===== config.mk =====
export PLATFORM = asap7
export DESIGN_NAME = cfg_sequencer_flat
export DESIGN_NICKNAME = d
export VERILOG_FILES = /design/src/rtl/cfg_sequencer_if.sv /design/src/rtl/cfg_sequencer.sv /design/src/flat_wrapper.sv
export SDC_FILE = /design/constraint.sdc
export NUM_CORES = 1
export LEC_CHECK = 0
export BUFFER_PORTS_ARGS = -buffer_cell BUFx2_ASAP7_75t_R
export CAP_MARGIN = 5
export CORE_AREA = 3 3 14.5 16.9
export CORNER = BC
export CTS_CLUSTER_SIZE = 30
export DETAILED_ROUTE_END_ITERATION = 8
export DIE_AREA = 0 0 17.5 19.9
export MAX_ROUTING_LAYER = M5
export PLACE_DENSITY = 0.65
export REMOVE_ABC_BUFFERS = 1
export SKIP_CTS_REPAIR_TIMING = 1
export SYNTH_ARGS = -nofsm -noshare
export SYNTH_HDL_FRONTEND = slang
export SYNTH_SLANG_ARGS = --single-unit

===== constraint.sdc =====
# times in ps, capacitances in fF
create_clock -name clk_i -period 430 [get_ports clk_i]
set_clock_uncertainty 10 [all_clocks]
set_input_delay 21.5 -clock clk_i [delete_from_list [all_inputs] [get_ports clk_i]]
set_output_delay 21.5 -clock clk_i [all_outputs]
set_load 1 [all_outputs]

===== src/rtl/cfg_sequencer_if.sv =====
// Bundle of the sequencer's start/status, ROM read and I2C byte-request signals.
// The "master" modport is the sequencer side; "slave" is the ROM/byte-master side.
interface cfg_sequencer_if #(
    parameter int AW         = 9,
    parameter int MEM_WIDTH  = 24,
    parameter int DATA_WIDTH = 8
);
    logic                  start_i;
    logic                  busy_o;
    logic                  done_o;
    logic                  err_o;
    logic [AW-1:0]         err_idx_o;
    logic [AW-1:0]         rom_addr_o;
    logic [MEM_WIDTH-1:0]  rom_data_i;
    logic                  i2c_valid_o;
    logic                  i2c_ready_i;
    logic [DATA_WIDTH-1:0] i2c_data_o;
    logic                  i2c_start_o;
    logic                  i2c_stop_o;
    logic                  i2c_done_i;
    logic                  i2c_nack_i;

    modport master (
        input  start_i, rom_data_i, i2c_ready_i, i2c_done_i, i2c_nack_i,
        output busy_o, done_o, err_o, err_idx_o, rom_addr_o,
               i2c_valid_o, i2c_data_o, i2c_start_o, i2c_stop_o
    );

    modport slave (
        output start_i, rom_data_i, i2c_ready_i, i2c_done_i, i2c_nack_i,
        input  busy_o, done_o, err_o, err_idx_o, rom_addr_o,
               i2c_valid_o, i2c_data_o, i2c_start_o, i2c_stop_o
    );
endinterface


===== src/rtl/cfg_sequencer.sv =====
// Walks a config ROM and writes every {reg_hi, reg_lo, value} entry to the Si5340 as a
// 4-byte I2C write, inserting a long settle pause after the preamble entries.
module cfg_sequencer #(
    parameter int         MEM_DEPTH    = 326,
    parameter int         MEM_WIDTH    = 24,
    parameter int         DATA_WIDTH   = 8,
    parameter logic [6:0] SLAVE_ADDR   = 7'h74,
    parameter int         PAUSE_IDX    = 2,
    parameter int         PAUSE_CYCLES = 37_500_000,
    localparam int        AW           = (MEM_DEPTH > 1) ? $clog2(MEM_DEPTH) : 1
) (
    input  logic              clk_i,
    input  logic              rst_i,
    cfg_sequencer_if.master   bus
);

    localparam logic [AW-1:0] LAST_IDX   = AW'(MEM_DEPTH - 1);
    localparam logic [AW-1:0] PAUSE_AT   = AW'(PAUSE_IDX);
    localparam logic [31:0]   PAUSE_LAST = (PAUSE_CYCLES > 1) ? 32'(PAUSE_CYCLES - 1) : 32'd0;

    typedef enum logic [2:0] {
        IDLE, FETCH, LATCH, SEND, WAIT_ACK, PAUSE, DONE, ERROR
    } state_t;

    state_t               state;
    state_t               state_next;
    logic [AW-1:0]        index;
    logic [1:0]           byte_cnt;
    logic [31:0]          pause_cnt;
    logic [MEM_WIDTH-1:0] word;

    always_ff @(posedge clk_i) begin
        if (rst_i) begin
            state <= IDLE;
        end else begin
            state <= state_next;
        end
    end

    always_comb begin
        state_next = state;
        case (state)
            IDLE, DONE, ERROR: if (bus.start_i) state_next = FETCH;
            FETCH:             state_next = LATCH;
            LATCH:             state_next = SEND;
            SEND:              if (bus.i2c_ready_i) state_next = WAIT_ACK;
            WAIT_ACK: begin
                if (bus.i2c_done_i) begin
                    if (bus.i2c_nack_i)          state_next = ERROR;
                    else if (byte_cnt != 2'd3)   state_next = SEND;
                    else if (index == LAST_IDX)  state_next = DONE;
                    else if (index == PAUSE_AT)  state_next = PAUSE;
                    else                         state_next = FETCH;
                end
            end
            PAUSE:             if (pause_cnt >= PAUSE_LAST) state_next = FETCH;
            default:           state_next = IDLE;
        endcase
    end

    // Datapath follows the chosen transition so index/byte bookkeeping cannot disagree with the FSM.
    always_ff @(posedge clk_i) begin
        if (rst_i) begin
            index     <= '0;
            byte_cnt  <= '0;
            pause_cnt <= '0;
            word      <= '0;
        end else begin
            case (state)
                IDLE, DONE, ERROR: begin
                    if (state_next == FETCH) begin
                        index    <= '0;
                        byte_cnt <= '0;
                    end
                end
                LATCH: begin
                    word     <= bus.rom_data_i;
                    byte_cnt <= '0;
                end
                WAIT_ACK: begin
                    if (state_next == SEND)  byte_cnt  <= byte_cnt + 2'd1;
                    if (state_next == FETCH) index     <= index + AW'(1);
                    if (state_next == PAUSE) pause_cnt <= '0;
                end
                PAUSE: begin
                    if (state_next == FETCH)   index     <= index + AW'(1);
                    else if (pause_cnt != '1)  pause_cnt <= pause_cnt + 32'd1;
                end
                default: ;
            endcase
        end
    end

    always_comb begin
        bus.busy_o      = 1'b0;
        bus.done_o      = 1'b0;
        bus.err_o       = 1'b0;
        bus.err_idx_o   = '0;
        bus.rom_addr_o  = index;
        bus.i2c_valid_o = 1'b0;
        bus.i2c_data_o  = '0;
        bus.i2c_start_o = 1'b0;
        bus.i2c_stop_o  = 1'b0;
        case (state)
            FETCH, LATCH, WAIT_ACK, PAUSE: bus.busy_o = 1'b1;
            SEND: begin
                bus.busy_o      = 1'b1;
                bus.i2c_valid_o = 1'b1;
                bus.i2c_start_o = (byte_cnt == 2'd0);
                bus.i2c_stop_o  = (byte_cnt == 2'd3);
                case (byte_cnt)
                    2'd0:    bus.i2c_data_o = DATA_WIDTH'({SLAVE_ADDR, 1'b0});
                    2'd1:    bus.i2c_data_o = DATA_WIDTH'(word[23:16]);
                    2'd2:    bus.i2c_data_o = DATA_WIDTH'(word[15:8]);
                    default: bus.i2c_data_o = DATA_WIDTH'(word[7:0]);
                endcase
            end
            DONE:  bus.done_o = 1'b1;
            ERROR: begin
                bus.err_o     = 1'b1;
                bus.err_idx_o = index;
            end
            default: ;
        endcase
    end

endmodule

===== src/flat_wrapper.sv =====
// flat-port wrapper written by rule: the top's interface ports become plain ports
module cfg_sequencer_flat 
#(
    parameter int         MEM_DEPTH    = 326,
    parameter int         MEM_WIDTH    = 24,
    parameter int         DATA_WIDTH   = 8,
    parameter logic [6:0] SLAVE_ADDR   = 7'h74,
    parameter int         PAUSE_IDX    = 2,
    parameter int         PAUSE_CYCLES = 37_500_000,
    localparam int        AW           = (MEM_DEPTH > 1) ? $clog2(MEM_DEPTH) : 1
)
  (clk_i, rst_i, bus_start_i, bus_rom_data_i, bus_i2c_ready_i, bus_i2c_done_i, bus_i2c_nack_i, bus_busy_o, bus_done_o, bus_err_o, bus_err_idx_o, bus_rom_addr_o, bus_i2c_valid_o, bus_i2c_data_o, bus_i2c_start_o, bus_i2c_stop_o);
  cfg_sequencer_if #(.MEM_WIDTH(MEM_WIDTH), .DATA_WIDTH(DATA_WIDTH)) bus_i ();
  input  logic clk_i;
  input  logic rst_i;
  input wire logic [$bits(bus_i.start_i)-1:0] bus_start_i;
  input wire logic [$bits(bus_i.rom_data_i)-1:0] bus_rom_data_i;
  input wire logic [$bits(bus_i.i2c_ready_i)-1:0] bus_i2c_ready_i;
  input wire logic [$bits(bus_i.i2c_done_i)-1:0] bus_i2c_done_i;
  input wire logic [$bits(bus_i.i2c_nack_i)-1:0] bus_i2c_nack_i;
  output wire logic [$bits(bus_i.busy_o)-1:0] bus_busy_o;
  output wire logic [$bits(bus_i.done_o)-1:0] bus_done_o;
  output wire logic [$bits(bus_i.err_o)-1:0] bus_err_o;
  output wire logic [$bits(bus_i.err_idx_o)-1:0] bus_err_idx_o;
  output wire logic [$bits(bus_i.rom_addr_o)-1:0] bus_rom_addr_o;
  output wire logic [$bits(bus_i.i2c_valid_o)-1:0] bus_i2c_valid_o;
  output wire logic [$bits(bus_i.i2c_data_o)-1:0] bus_i2c_data_o;
  output wire logic [$bits(bus_i.i2c_start_o)-1:0] bus_i2c_start_o;
  output wire logic [$bits(bus_i.i2c_stop_o)-1:0] bus_i2c_stop_o;
  assign bus_i.start_i = bus_start_i;
  assign bus_i.rom_data_i = bus_rom_data_i;
  assign bus_i.i2c_ready_i = bus_i2c_ready_i;
  assign bus_i.i2c_done_i = bus_i2c_done_i;
  assign bus_i.i2c_nack_i = bus_i2c_nack_i;
  assign bus_busy_o = bus_i.busy_o;
  assign bus_done_o = bus_i.done_o;
  assign bus_err_o = bus_i.err_o;
  assign bus_err_idx_o = bus_i.err_idx_o;
  assign bus_rom_addr_o = bus_i.rom_addr_o;
  assign bus_i2c_valid_o = bus_i.i2c_valid_o;
  assign bus_i2c_data_o = bus_i.i2c_data_o;
  assign bus_i2c_start_o = bus_i.i2c_start_o;
  assign bus_i2c_stop_o = bus_i.i2c_stop_o;
  cfg_sequencer #(.MEM_DEPTH(MEM_DEPTH), .MEM_WIDTH(MEM_WIDTH), .DATA_WIDTH(DATA_WIDTH), .SLAVE_ADDR(SLAVE_ADDR), .PAUSE_IDX(PAUSE_IDX), .PAUSE_CYCLES(PAUSE_CYCLES)) u_core (.clk_i(clk_i), .rst_i(rst_i), .bus(bus_i));
endmodule

* Word level (Yosys, flattened, before mapping)
Index checks and enable logic that the tools add are counted. W data, S select, Z words.
Cells by class: $add $sub $neg 3, equal/unequal tests 23, multiplexer cells 28, reductions and logical operators 11, $lt $le $gt $ge 1
Operator list (number):
- $mux W32 | 3
- $pmux W32 S2 | 1
- $add A32 B1 Y32 const B | 1
- $ge A32 B26 Y1 const B | 1
- $ne A32 B32 Y1 const B | 1
- $mux W9 | 3
- $mux W3 | 8
- $pmux W8 S3 | 1
- $pmux W3 S6 | 1
- $pmux W9 S2 | 1
- $eq A3 B3 Y1 const B | 5
- $ne A2 B1 Y1 const B | 5
- $add A9 B1 Y9 const B | 1
- $eq A3 B2 Y1 const B | 3
- $eq A9 B2 Y1 const B | 1
- $eq A9 B9 Y1 const B | 1
- $mux W8 | 1
- $eq A3 B1 Y1 const B | 2
- $mux W1 | 6
- $pmux W2 S3 | 1
- $reduce_and A3 Y1 | 2
- $reduce_or A5 Y1 | 1
- $eq A2 B2 Y1 const B | 2
- $mux W2 | 2
- 10 further kinds | 12
Storage, ports and cells: logic and storage cells 71, bits in registers 70, bits of input ports 30, output and inout bits 32

* Logic depth before layout (Yosys ltp)
Gate-level depths: netlist (run 1).
depth after elaboration 10, gate-level depth with buffers 11, gate-level depth less buffers 8

* Worst setup path before layout (run 1)
No wires, ideal clock.
path kind register to register, from reg u_core.state[1], to reg u_core.pause_cnt[30], period minus slack after synthesis 303.3 ps, path buffers 3, library setup time 13.7 ps, stages on the path, launching flop included 11, data required time 406.3 ps, data arrival time 279.6 ps, slack 126.7 ps, cells stage by stage DFFHQNx1 -> BUFx2 -> AND3x1 -> OA211x2 -> OR4x1 -> AO21x1 -> BUFx6f -> OR5x1 -> BUFx3 -> OR5x1 -> AOI21x1
On the way: word-level cells in the longest chain between the ends 6, elaborated cells on any way between the ends 22, classes of those cells eq/ne (12); mux (6); reduce/logical (4)
Ends and longest elaborated chain:
- start, declared | line cfg_sequencer.sv:25 | state_t state;
- start signal, assigned | line cfg_sequencer.sv:36 | state <= state_next;
- $eq A3 B3 Y1 / $logic_not A3 Y1 (equally long branches) | line cfg_sequencer.sv:42 | case (state)
- $reduce_or A3 Y1 | line cfg_sequencer.sv:42
- $pmux W3 S6 | line cfg_sequencer.sv:42
- $eq A3 B1 Y1 / $eq A3 B3 Y1 (equally long branches) | line cfg_sequencer.sv:86, cfg_sequencer.sv:83
- $ne A2 B2 Y1 (no line) / $ne A2 B1 Y1 (equally long branches)
- $reduce_and A4 Y1 (no line)
- end signal, assigned | line cfg_sequencer.sv:87 | else if (pause_cnt != '1) pause_cnt <= pause_cnt + 32'd1;
- end, declared | line cfg_sequencer.sv:29 | logic [31:0] pause_cnt;
Several ways; a longest one is shown, not always the timed one. A chain may end at the register's enable or synchronous reset.

* Final worst setup path (run 1)
from reg u_core.state[2], to reg u_core.pause_cnt[30]
The elaborated chain is that of the path after synthesis.

==> metrics, run 1 <==
Max-Slew Margin vs Limit 0.5676; vias per inst 6.609; status finished, final reports clean; First-pass DRT Iterations 3; die area around 350 sq um; WL per Instance 1.924 microns; cell taking the most area after synthesis DFFHQNx1; Tot GR Track Use 0.05183; sequential share of the synthesized area 0.3794; post-synthesis register bit count 70; Worst Tran Pin Value 138.4 ps; Tightest Hold Check Type input port to flip-flop; H-Tree Depth 3; Die Span X between 15 and 20 microns; WP data required 455 ps; Worst Path Arrival 365 ps; CTS max path bufs 2; fmax 2939 MHz; Core ar. 154.5 sq um; GR Overflow Total 0; Antenna Violating Nets Remaining 0; # IOs between 60 and 70; worst flop-to-flop path startpoint u_core.state[2]; Clock Sinks 70; setup violators final 0; Finished Core Util 0.4192; final setup TNS 0 ps; Area Overhead vs Synth 20.41%; Synth Area per Inst approximately 0.13 sq um; synthesized instance count 413; PwrDens 9018 nW/um^2; Hold Path Depth 3; Inst Count DP 548; VDD IR-drop max roughly 2.2 mV; Worst Setup Start Kind flip-flop; GPL Wtd Cong 0.5636; CTS tree built; clk root buf BUFx4; Nets 541; Mapped Area 53.80 sq um; Yosys top cell area share 0.3794; Slew Viols, Final 0; WS Path Type flip-flop to flip-flop; CP Launch Point u_core.state[2]; antenna cell count 0; DR vias roughly 4100; max cap viols 0; final std cells w/o fill slightly above 600; drt initial violations 120; minimum clock period 340.2 ps; worst skew pair latency 47 ps; fin crit share 0.7912; share of layout cells above drive strength 1 0.4399; unrepaired setup endpoints after global routing no; IO Port Bufs just over 60; most common cell in the netlist DFFHQNx1; synth cell count leaders 70 x DFFHQNx1, 38 x NAND2x1, 33 x OA211x2; largest net degree at the start of global routing between 40 and 50; top cells by area, synth DFFHQNx1 38%, OA211x2 7.2%, NAND2x1 6.2%; Initial Util 0.3481; final hold vios 0; number of CTS-inserted buffers 9; # rows 50; ys flop type DFFHQNx1; R2R depth 8; DR DRC count 0; CP Capture Type flip-flop; Pleak between 30 and 40 nW; Synth async-reset ratio 0; synth warn 1; final WL 1185 microns; chip height 19.90 microns; DP HPWL about 870 microns; Netlist cell types 35; Hold Path Origin bus_i2c_done_i; clock-pin slew on the worst setup and hold paths 19 ps; first-pass GRT wire length 1816 microns; crit-path max FO 12; vias in the first global route 3668
[flip-flops by register name (all words and copies together), names as in the netlist]
name / count
u_core.bus.rom_addr_o: 9
u_core.state: 3
u_core.pause_cnt: 32
u_core.word: 24
u_core.byte_cnt: 2
[metrics by stage]
stage / instance area [sq um] / hold WS [ps] / total power [mW] / setup slack, ps
floorplan: 51.37 / 6.234 / 0.3645 / 72.52
global placement: 58.99 / 23.44 / 0.3808 / 98.82
detailed placement: 58.99 / 23.81 / 0.3817 / 95.86
CTS: 60.99 / -28.42 / 0.5760 / 93.86
global route: 64.78 / 3.695 / 0.5987 / 81.65
finish: 64.78 / 5.304 / 0.5842 / 89.79
[logic make-up after synthesis]
group	share of synthesized area
AND/OR/NAND/NOR	0.3076
XOR/XNOR	0.02981
flip-flops	0.3794
AO/OA/AOI/OAI	0.2152
buffers and inverters	0.06802
[cell type report]
cell class,instances,area (sq um)
Inverter,27,1.225
Tap cell,100,2.916
Timing Repair Buffer,116,8.500
Sequential cell,70,20.41
Fill cell,733,89.77
Multi-Input combinational cell,287,29.73
Clock inverter,4,0.2916
Clock buffer,12,1.706
[report_power, final]
group	switching, mW	internal (mW)	total (mW)	leakage [nW]
registers	0.0149	0.267	0.282	11.5
logic	0.0452	0.0565	0.102	26.5
clock network	0.0942	0.107	0.201	1.65
[routing by layer]
metal / part of all wire / up-vias / global-route usage / wire length, microns
M5: 0.034 / 0 / 0.01376 / 40
M1: - / 1665 / - / -
M4: 0.086 / 43 / 0.01501 / 102
M2: 0.40 / 2187 / 0.08796 / 474
M7: 0 / - / - / 0
M6: 0 / 0 / - / 0
M3: 0.48 / 176 / 0.07694 / 568
[final timing paths]
kind,endpoint,slack (ps)
setup / recovery,u_core.pause_cnt[30],90
setup reg to reg,u_core.pause_cnt[30],90
hold reg to reg,u_core.pause_cnt[31],26
hold / removal,u_core.state[1],5
[cells in the final DEF (no fill, tap or decap), drive strengths merged, types with 8 or more instances in the layout]
cell type,instances
DFFHQN,70
AND3,30
NAND2,38
OR3,29
AOI21,8
BUF,128
OA211,33
OAI21,15
INV,31
OA21,10
OR5,13
AND2,27
OR4,9
NOR2,21
AO21,14
[worst max-delay path: stages, from the launching register on]
cell and delay (ps):
DFFHQNx1 71, INVx3 20, AND3x1 20, OA211x2 31, OR4x1 33, AO21x1 33
OR5x1 55, OR5x1 41, AOI21x1 10
No activity file was read; power rests on OpenSTA's default activity.
==> inputs of run 2 (changes only) <==
Settings changed: PLACE_DENSITY 0.65 to 0.67.
Clock period 430 ps to 288 ps, I/O delays scaled along.
==> run 2 against run 1 <==
  * Flip-flop and latch count is the same
  * Critical path depth did not move
  * Sequential power up 46%
  * First-iteration DRC count decreased by 20%
  * Final area up 12%
  * Hold slack got worse by 2.7 ps
  * Cell count up 14%
  * Non-clock buffer count is 88 higher
==> metrics, run 2 (same netlist as run 1, synthesis figures left out) <==
register-to-register setup slack 8 ps; first-pass GRT wire length about 1900 microns; Worst Tran Pin Value approximately 77 ps; CTS tree built; Slew Viols, Final 0; Final Worst Setup Slack about 8.4 ps; delay-heaviest family, CP simple AND/OR/NAND/NOR gates; Max-Slew Margin vs Limit 0.7594; most frequent cells in the layout 138 x BUFx2, 70 x DFFHQNx1, 61 x BUFx3, 38 x NAND2x1, 33 x OA211x2; R2R depth 8; clk root buf BUFx4; clock-pin slew on the worst setup and hold paths 18 ps; Post-Place Setup Slack -5.952 ps; crit path cell chain OR3x1 > OR5x1 > OA211x2 > AO21x1 > OR5x1 > OR5x1 > XNOR2x2 > AND2x2; Pleak 50.89 nW; M4 Use GR 0.01377; Tot GR Track Use 0.05458; Worst path slowest cell DFFHQNx1; Area Overhead vs Synth 35.39%; IO Port Bufs 61; Worst Setup Start Kind flip-flop; vias in the first global route 3915; GR Overflow Total 0; VDD IR-drop max 3.656 mV; CP dominant cell by count OR5x1; minimum clock period approximately 280 ps; largest net degree at the start of global routing 32; CP Capture Type flip-flop; Crit path depth 8; most common cell after layout, fill and taps aside BUFx2; Nets 629; Core ar. 154.5 sq um; Hold Path Depth 5; GRT Max-Usage Layer M2; CTS max path bufs 2; DR DRC count 0; Antenna Violating Nets Remaining 0; final hold vios 0; share of layout cells above drive strength 1 0.5265; Die Span X 17.50 microns; crit-path max FO 4; unrepaired setup endpoints after global routing no; DR vias 4396; worst hold slack 2.584 ps; PwrDens 13130 nW/um^2; worst skew pair latency 47 ps; WS Path Type flip-flop to flip-flop; Biggest register u_core.pause_cnt; vias per inst 6.244; WP data required 318 ps; max cap viols 0; # rows 50; Clock Sinks 70; number of CTS-inserted buffers 9; M3 Usage GRT 0.08574; WL per Instance around 1.8 microns; die area ~350 sq um; status finished, final reports clean; fin crit share 0.9707; drt initial violations 96; First-pass DRT Iterations 3; Tightest Hold Check Type input port to flip-flop; Buf/Inv on CP 0; worst flop-to-flop path startpoint u_core.pause_cnt[12]; fmax between 3000 and 4000 MHz; crit-path max cell delay between 40 and 50 ps; # IOs 62; Global Route M2 Usage 0.08875; CP endpoint u_core.bus.rom_addr_o[8]; DP HPWL between 900 and 1000 microns; CP Launch Point u_core.pause_cnt[12]; max reg flops 32; antenna cell count 0; r2r endpoint u_core.bus.rom_addr_o[8]; Initial Util 0.3481; chip height 19.90 microns; setup violators final 0; H-Tree Depth 3; final WL approximately 1300 microns; Worst Path Arrival 309 ps; GPL Wtd Cong ~0.55
-- run 2: cell count changes in the layout (fill, tap and decap cells not counted), moves of 2 or more --
cell / before / now
INVx3: 5 / 3
BUFx2: 113 / 138
BUFx6f: 0 / 5
BUFx3: 3 / 61
-- run 2: worst min-delay path by stage --
| stage | start | end | slack, ps |
|---|---|---|---|
| 6_report | bus_i2c_done_i | u_core.state[0] | 3 |
| 5_1_grt | bus_i2c_done_i | u_core.state[0] | 0.8 |
| 4_1_cts | rst_i | u_core.pause_cnt[3] | -36 |
| 3_5_place_dp | rst_i | u_core.pause_cnt[3] | 17 |
| 3_3_place_gp | rst_i | u_core.pause_cnt[3] | 16 |
| 2_1_floorplan | rst_i | u_core.pause_cnt[3] | -0.9 |
-- run 2: where the power goes --
| group | internal (mW) | switching, mW | leakage, nW |
|---|---|---|---|
| clock network | 0.200 | 0.148 | 2.10 |
| logic | 0.112 | 0.0845 | 37.3 |
| registers | 0.398 | 0.0141 | 11.5 |
| total | 0.709 | 0.247 | 50.9 |
-- run 2: worst min-delay path: stages --
cell     delay (ps)
BUFx2            11
INVx1             8
AO21x1           17
AOI22x1           9
AND3x1           12
-- run 2: final cells by class --
cell class	instances	area (sq um)
fillers	735	81.71
multi-input cells	287	29.76
flip-flops and latches	70	20.41
repair buffers	204	16.13
well taps	100	2.916
clock buffers	12	2.027
inverters	27	1.239
clock inverters	4	0.3645
-- run 2: through the flow --
stage          utilization  area, sq um  setup TNS (ps)  power, mW  instances
2_1_floorplan            -        51.37           -1451     0.5443        384
3_3_place_gp        0.4172        64.47        -0.05335     0.5867        608
3_5_place_dp        0.4172        64.47          -14.57     0.5883        608
4_1_cts             0.4326        66.86          -17.25     0.9268        624
5_1_grt             0.4713        72.84               0     0.9805        704
6_report            0.4713        72.84               0     0.9562        704
-- run 2: routing by layer --
metal  routed length [microns]  up-vias
M1                           -     1841
M2                         497     2342
M3                         634      176
M4                          97       37
M5                          35        0
M6                           0        0
M7                           0        -
